**config.mk**
```make
export PLATFORM = asap7
export DESIGN_NAME = acc_fifo
export DESIGN_NICKNAME = d
export VERILOG_FILES = /design/src/rtl/acc_fifo.sv
export SDC_FILE = /design/constraint.sdc
export NUM_CORES = 2
export LEC_CHECK = 0
export ABC_AREA = 1
export BUFFER_PORTS_ARGS = -buffer_cell BUFx2_ASAP7_75t_R
export CAP_MARGIN = 20
export CELL_PAD_IN_SITES_DETAIL_PLACEMENT = 0
export CELL_PAD_IN_SITES_GLOBAL_PLACEMENT = 1
export CORE_ASPECT_RATIO = 1.2
export CORE_MARGIN = 1.2
export CORE_UTILIZATION = 43
export CORNER = WC
export DETAILED_ROUTE_END_ITERATION = 10
export PLACE_DENSITY_LB_ADDON = 0.1
export SLEW_MARGIN = 30
export SYNTH_ARGS = -nofsm -noshare
export SYNTH_HDL_FRONTEND = slang
export SYNTH_SLANG_ARGS = --single-unit
```
**constraint.sdc**
```tcl
# times in ps, capacitances in fF
create_clock -name clk_i -period 1720 [get_ports clk_i]
set_clock_uncertainty 10 [all_clocks]
set_input_delay 86 -clock clk_i [delete_from_list [all_inputs] [get_ports clk_i]]
set_output_delay 86 -clock clk_i [all_outputs]
set_load 5 [all_outputs]
```
**src/rtl/acc_fifo.sv**
```systemverilog
// acc_fifo: DEPTH x WIDTH synchronous FIFO between the router put/get port and an accelerator.
// Define ACC_FIFO_ERR_EN to build the sticky overflow/underflow flags; otherwise they are tied low.
module acc_fifo #(
  parameter int WIDTH = 128,
  parameter int DEPTH = 16,
  parameter int AW    = 4
) (
  input  logic             clk_i,
  input  logic             reset_i,
  input  logic             put_req_i,
  input  logic [WIDTH-1:0] put_data_i,
  input  logic             get_req_i,
  output logic [WIDTH-1:0] get_data_o,
  output logic             get_valid_o,
  output logic             full_o,
  output logic             empty_o,
  output logic             ovf_err_o,
  output logic             udf_err_o
);

  localparam logic [AW:0] FULL_CNT = (AW+1)'(DEPTH);

  logic [WIDTH-1:0] mem_q [DEPTH];
  logic [AW-1:0]    wp_q, wp_d, rp_q, rp_d;
  logic [AW:0]      cnt_q, cnt_d;
  logic             full_q, full_d, empty_q, empty_d;
  logic [WIDTH-1:0] get_data_q, get_data_d;
  logic             get_valid_q, get_valid_d;
  logic             put_ok, get_ok;

  // Acceptance uses the registered flags, so a full FIFO drops a put even
  // when a get drains it in the same cycle, and there is no write-through.
  always_comb begin
    put_ok      = put_req_i && !full_q;
    get_ok      = get_req_i && !empty_q;
    wp_d        = wp_q;
    rp_d        = rp_q;
    cnt_d       = cnt_q;
    get_data_d  = get_data_q;
    get_valid_d = get_ok;
    if (put_ok) wp_d = wp_q + AW'(1);
    if (get_ok) begin
      rp_d       = rp_q + AW'(1);
      get_data_d = mem_q[rp_q];
    end
    case ({put_ok, get_ok})
      2'b10:   cnt_d = cnt_q + 1'b1;
      2'b01:   cnt_d = cnt_q - 1'b1;
      default: cnt_d = cnt_q;
    endcase
    full_d  = (cnt_d == FULL_CNT);
    empty_d = (cnt_d == '0);
  end

  // NOTE: the storage array has no reset; only pointers and flags define its contents.
  always_ff @(posedge clk_i) begin
    if (put_ok) mem_q[wp_q] <= put_data_i;
  end

  always_ff @(posedge clk_i or posedge reset_i) begin
    if (reset_i) begin
      wp_q        <= '0;
      rp_q        <= '0;
      cnt_q       <= '0;
      full_q      <= 1'b0;
      empty_q     <= 1'b1;
      get_data_q  <= '0;
      get_valid_q <= 1'b0;
    end else begin
      wp_q        <= wp_d;
      rp_q        <= rp_d;
      cnt_q       <= cnt_d;
      full_q      <= full_d;
      empty_q     <= empty_d;
      get_data_q  <= get_data_d;
      get_valid_q <= get_valid_d;
    end
  end

  assign get_data_o  = get_data_q;
  assign get_valid_o = get_valid_q;
  assign full_o      = full_q;
  assign empty_o     = empty_q;

`ifdef ACC_FIFO_ERR_EN
  logic ovf_q, ovf_d, udf_q, udf_d;

  always_comb begin
    ovf_d = ovf_q | (put_req_i & full_q);
    udf_d = udf_q | (get_req_i & empty_q);
  end

  always_ff @(posedge clk_i or posedge reset_i) begin
    if (reset_i) begin
      ovf_q <= 1'b0;
      udf_q <= 1'b0;
    end else begin
      ovf_q <= ovf_d;
      udf_q <= udf_d;
    end
  end

  assign ovf_err_o = ovf_q;
  assign udf_err_o = udf_q;
`else
  assign ovf_err_o = 1'b0;
  assign udf_err_o = 1'b0;
`endif

endmodule

```
After elaboration in Yosys (flattened, before gate mapping)
Memories as Yosys holds them, arrays and structs flattened. A register that Yosys moved wholly into a read port is not among the register bits.
Cells that the tools add are included.
- add/subtract/negate cells: 4
- equality and inequality tests: 3
- muxes and demuxes: 3
- reduce and logical (&&, ||, !) cells: 5
- operator list (operator ; number):
    5-bit case mux with 2 select lines ; 1
    4-bit by 1-bit adder with 4-bit output, second input constant ; 2
    5-bit by 1-bit adder with 5-bit output, second input constant ; 1
    5-bit == test, second input constant ; 1
    5-bit logical NOT ; 1
    5-bit by 1-bit subtractor with 5-bit output, second input constant ; 1
    2-bit by 1-bit == test with 1-bit output, second input constant ; 1
    2-bit == test, second input constant ; 1
    1-bit logical AND ; 2
    1-bit logical NOT ; 2
    1-bit two-way mux ; 2
- register bits after elaboration: 16
- RAM bits: 2048
- bits of input ports: 132
- output and inout bits: 133
- word-level logic and storage cells: 22
- memories: 1
- memories (memory ; words ; width ; rd ports ; clocked after Yosys merged registers in ; write ports ; line ; text):
    mem_q ; 16 ; 128 ; 1 ; 1 ; 1 ; 23 ; logic [WIDTH-1:0] mem_q [DEPTH];

Longest topological paths before layout
- depth in word-level cells: 5
- gate-level depth with buffers: 10
- depth with buffers taken out: 9

Worst setup path before layout
Ideal clock, no wire load.
- kind: register to register
- from: register full_q (netlist: full_o)
- to: register empty_q (netlist: empty_o)
- library setup time: 35.8 ps
- arrival: 401.4 ps
- data required time: 1674.2 ps
- setup slack: 1272.8 ps
- stages on the path, launching flop included: 9
- buffers on the path: 0
- clock period less this slack: 447.2 ps
- cell sequence: DFFASRHQNx1 > AND2x4 > NOR2x2 > FAx1 > AND4x2 > INVx1 > AOI21x1 > NOR2x1 > NOR2x1
- word-level cells in the longest chain between the ends: 5
- elaborated cells between the ends (all ways): 6
- classes of those cells: eq/ne: 2; mux: 1; reduce/logical: 3
- ends and longest elaborated chain (item ; line ; text):
    start, declared ; 26 ; logic full_q, full_d, empty_q, empty_d;
    start signal, assigned ; 73 ; full_q <= full_d;
    1-bit logical NOT (*) ; 34 ; put_ok = put_req_i && !full_q;
    1-bit logical AND (*) ; 34 ;
    2-bit by 1-bit == test with 1-bit output or 2-bit == test (tied branches) ; 46 ; case ({put_ok, get_ok})
    5-bit case mux with 2 select lines (*) ; 46 ;
    via cnt_d[4] ; 25 ; logic [AW:0] cnt_q, cnt_d;
    5-bit logical NOT (*) ; 52 ; empty_d = (cnt_d == '0);
    via empty_d ; 26 ;
    end signal, assigned ; 74 ; empty_q <= empty_d;
    end, declared ; 26 ;
The timed path passes the listed nets; every way through them passes the cells marked *.
A chain may end at the register's enable or synchronous reset.

==> results.sh <==
export IMPL_ios=265
export IMPL_path_cells="BUFx5 > BUFx16f > BUFx5 > BUFx5 > BUFx5 > NOR2x1 > AO21x1 > NAND2x1 > AOI21x1 > OAI21x1 > AOI21x1"
export IMPL_fmax_ghz=1.09
export IMPL_cp_max_fo=66
export IMPL_clock_latency_ps=164
export IMPL_worstPathRequired_ps=1856
export IMPL_min_period_ps=914
export IMPL_synth_area_sq_um=1480
export IMPL_cts_buffer_depth=4
export IMPL_clockRootBuffer="BUFx16f"
export IMPL_ys_warnings_count=1
export IMPL_setup_viol=0
export IMPL_final_common_cell="DFFHQNx1"
export IMPL_die_x_microns=56.0
export IMPL_startpoint_type="flip-flop"
export IMPL_hold_violations=0
export IMPL_slew_viol_final=0
export IMPL_die_h_microns=66.7
export IMPL_io_buffer_count=262
export IMPL_routed_via_density=8.06
export IMPL_ant_nets=0
export IMPL_pwr_share_comb_pct=44.0
export IMPL_hp_class="input port to flip-flop"
export IMPL_intPower_mw=4.63
export IMPL_period_share_pct=53.1
export IMPL_initial_core_util_pct=43.3
export IMPL_timing_rr_end="get_data_o[21]$_DFFE_PP0P_"
export IMPL_first_pass_iters=4
export IMPL_min_to="mem_q[10][92]$_DFFE_PP_"
export IMPL_path_class="flip-flop to flip-flop"
export IMPL_max_stage_delay_ps=144
export IMPL_nets=11600
export IMPL_cts_tree="built"
export IMPL_p_leak_nw=18000
export IMPL_gp_congestion=0.546
export IMPL_yosysUniqueCellTypes=40
export IMPL_timing_rr_start="rp_q[0]$_DFFE_PP0P_"
export IMPL_ys_seq_elements=2192
export IMPL_syn_area_per_cell_sq_um=0.131
export IMPL_grt_setup_unrepaired="no"
export IMPL_run_status="complete, no violations"
export IMPL_fill_cells=17106
export IMPL_diodes=0
export IMPL_pwr_share_seq_pct=38.8
export IMPL_dp_hpwl_microns=20800
export IMPL_cp_end_kind="flip-flop"
export IMPL_final_core_util_pct=46.2
export IMPL_cts_sinks=2192
export IMPL_fin_ws_ps=806
export IMPL_stdcell_count=12287
export IMPL_ctsHtreeMaxLevel=4
export IMPL_grt_pass1_vias=87903
export IMPL_drcViolationCount=0
export IMPL_layout_common_cells="2048 x DFFHQNx1, 1795 x AO21x1, 1744 x OA21x2, 1360 x NOR2x1, 1321 x NAND2x1"
export IMPL_synth_cells=11317
export IMPL_slew_headroom_pct=20.6
export IMPL_tightest_slew_ps=254
export IMPL_power_density_nw_per_um2=4410
export IMPL_grt_overflow_total=0
export IMPL_first_iter_violations=1656
export IMPL_grt_max_degree=73
export IMPL_whs_ps=24.6
export IMPL_tns_ps=0
export IMPL_path_buf_inv=5
export IMPL_avgRoutedWirePerCell_microns=3.02
export IMPL_grt_pass1_wl_microns=54200
export IMPL_coreArea_sq_um=3420
export IMPL_dieArea_sq_um=3740
export IMPL_fp_row_count=237
export IMPL_cpMostUsedCell="BUFx5"
export IMPL_crit_slowest_cell="DFFASRHQNx1"
export IMPL_irDropWorstVdd_uv=1750
export IMPL_clk_pin_slew_ps=23
export IMPL_ys_seq_area_share_pct=44.0
export IMPL_path_delay_family="buffers and inverters"
export IMPL_hold_depth=5
export IMPL_p_sw_mw=2.33
export IMPL_hp_start="put_data_i[92]"
export IMPL_r2r_slack_ps=806
export IMPL_dp_cells=11652
export IMPL_cts_buffers=135
export IMPL_vias=98998
export IMPL_drv_cap=0
export IMPL_rr_worst_depth=11
export IMPL_switching_share_pct=33.3
export IMPL_drive_gt1_share_pct=26.1
export IMPL_arrival_ps=1050
export IMPL_clock_power_share_pct=17.3
export IMPL_routed_wl_microns=37100
export IMPL_grt_usage_pct=11.5
export IMPL_pre_cts_slack_ps=777
export IMPL_area_growth_pct=6.81
==> worst min-delay path, cell delays in order <==
cell and delay [ps]:
BUFx2 27, BUFx2 32, INVx1 23, NOR2x1 21
AO21x1 28
==> synth_stat cells, drive strengths merged <==
cell,instances,area [sq um]
TIEHI,1,0.0437
OR5,1,0.117
XNOR2,1,0.160
DFFHQN,2048,597
NAND2,1333,117
FA,1,0.204
AOI22,38,5.54
INV,726,31.9
XOR2,9,1.44
NOR3,4,0.642
AND5,1,0.117
OAI21,171,19.9
BUF,1008,89.4
AO21,1815,159
NOR2,1365,120
TIELO,1,0.0437
OA21,1744,178
AO221,40,5.83
AND2,97,8.66
OR3,78,6.82
DFFASRHQN,144,54.6
AOI21,607,70.8
NAND3,38,6.09
AOI221,38,7.76
AND4,1,0.117
AND3,7,0.889
==> flip-flops by register name, indices dropped and copies added, names as in the netlist <==
| register | cells |
|---|---|
| get_data_o | 128 |
| empty_o | 1 |
| wp_q | 4 |
| get_valid_o | 1 |
| rp_q | 4 |
| mem_q | 2048 |
| cnt_q | 5 |
| full_o | 1 |
==> kinds of logic after synthesis <==
logic type / after synthesis / synth area share [%]
compound gates: 4453 / 30.2
buf+inv: 1734 / 8.18
other cells: 2 / 0.00590
fa+ha+maj: 1 / 0.0138
xor+xnor: 10 / 0.108
flops: 2192 / 44.0
simple gates: 2925 / 17.6
==> power by group through the flow <==
stage / registers (mW) / logic [mW] / clock network (mW)
floorplan: 2.69 / 2.70 / 0
global placement: 2.75 / 2.97 / 0
detailed placement: 2.75 / 3.01 / 0
CTS: 2.71 / 3.04 / 1.21
global route: 2.74 / 3.23 / 1.25
finish: 2.70 / 3.07 / 1.20
==> through the flow <==
stage	total power [mW]	cell area [sq um]
3_3_place_gp	5.72	1460
6_report	6.98	1580
5_1_grt	7.22	1580
2_1_floorplan	5.39	1490
4_1_cts	6.96	1570
3_5_place_dp	5.76	1470
==> how the worst max path moves through the flow <==
stage | slack [ps] | depth (start not counted) | end | from
after floorplan | 749 | 1 | empty_o$_DFF_PP1_ | reset_i
after global placement | 780 | 10 | get_data_o[27]$_DFFE_PP0P_ | rp_q[0]$_DFFE_PP0P_
after detailed placement | 777 | 10 | get_data_o[27]$_DFFE_PP0P_ | rp_q[0]$_DFFE_PP0P_
after CTS | 771 | 10 | get_data_o[27]$_DFFE_PP0P_ | rp_q[0]$_DFFE_PP0P_
after global routing | 781 | 11 | get_data_o[21]$_DFFE_PP0P_ | rp_q[0]$_DFFE_PP0P_
final | 806 | 11 | get_data_o[21]$_DFFE_PP0P_ | rp_q[0]$_DFFE_PP0P_
==> final cells by class <==
class | instances | area [sq um] | share of cell area [%]
repair buffers | 877 | 86.1 | 5.44
flip-flops and latches | 2192 | 652 | 41.2
clock buffers | 227 | 75.1 | 4.74
inverters | 726 | 32.5 | 2.05
multi-input cells | 7389 | 709 | 44.8
well taps | 713 | 20.8 | 1.31
clock inverters | 17 | 1.55 | 0.0976
tie cells | 146 | 6.39 | 0.403
==> routing by layer <==
| layer | share of wire (%) | wire length, microns | track usage [%] |
|---|---|---|---|
| M2 | 43 | 15900 | 28.7 |
| M3 | 49 | 18400 | 24.3 |
| M4 | 6.3 | 2340 | 1.47 |
| M5 | 1.6 | 577 | 1.28 |
| M6 | 0 | 0 | 0 |
| M7 | 0 | 0 | 0 |
==> timing repair <==
action                                 4_1_cts  5_1_grt
setup buffers                                0        0
endpoints found under the hold margin     1774        0
hold buffers                               336        0
No activity file was read; power rests on OpenSTA's default activity.
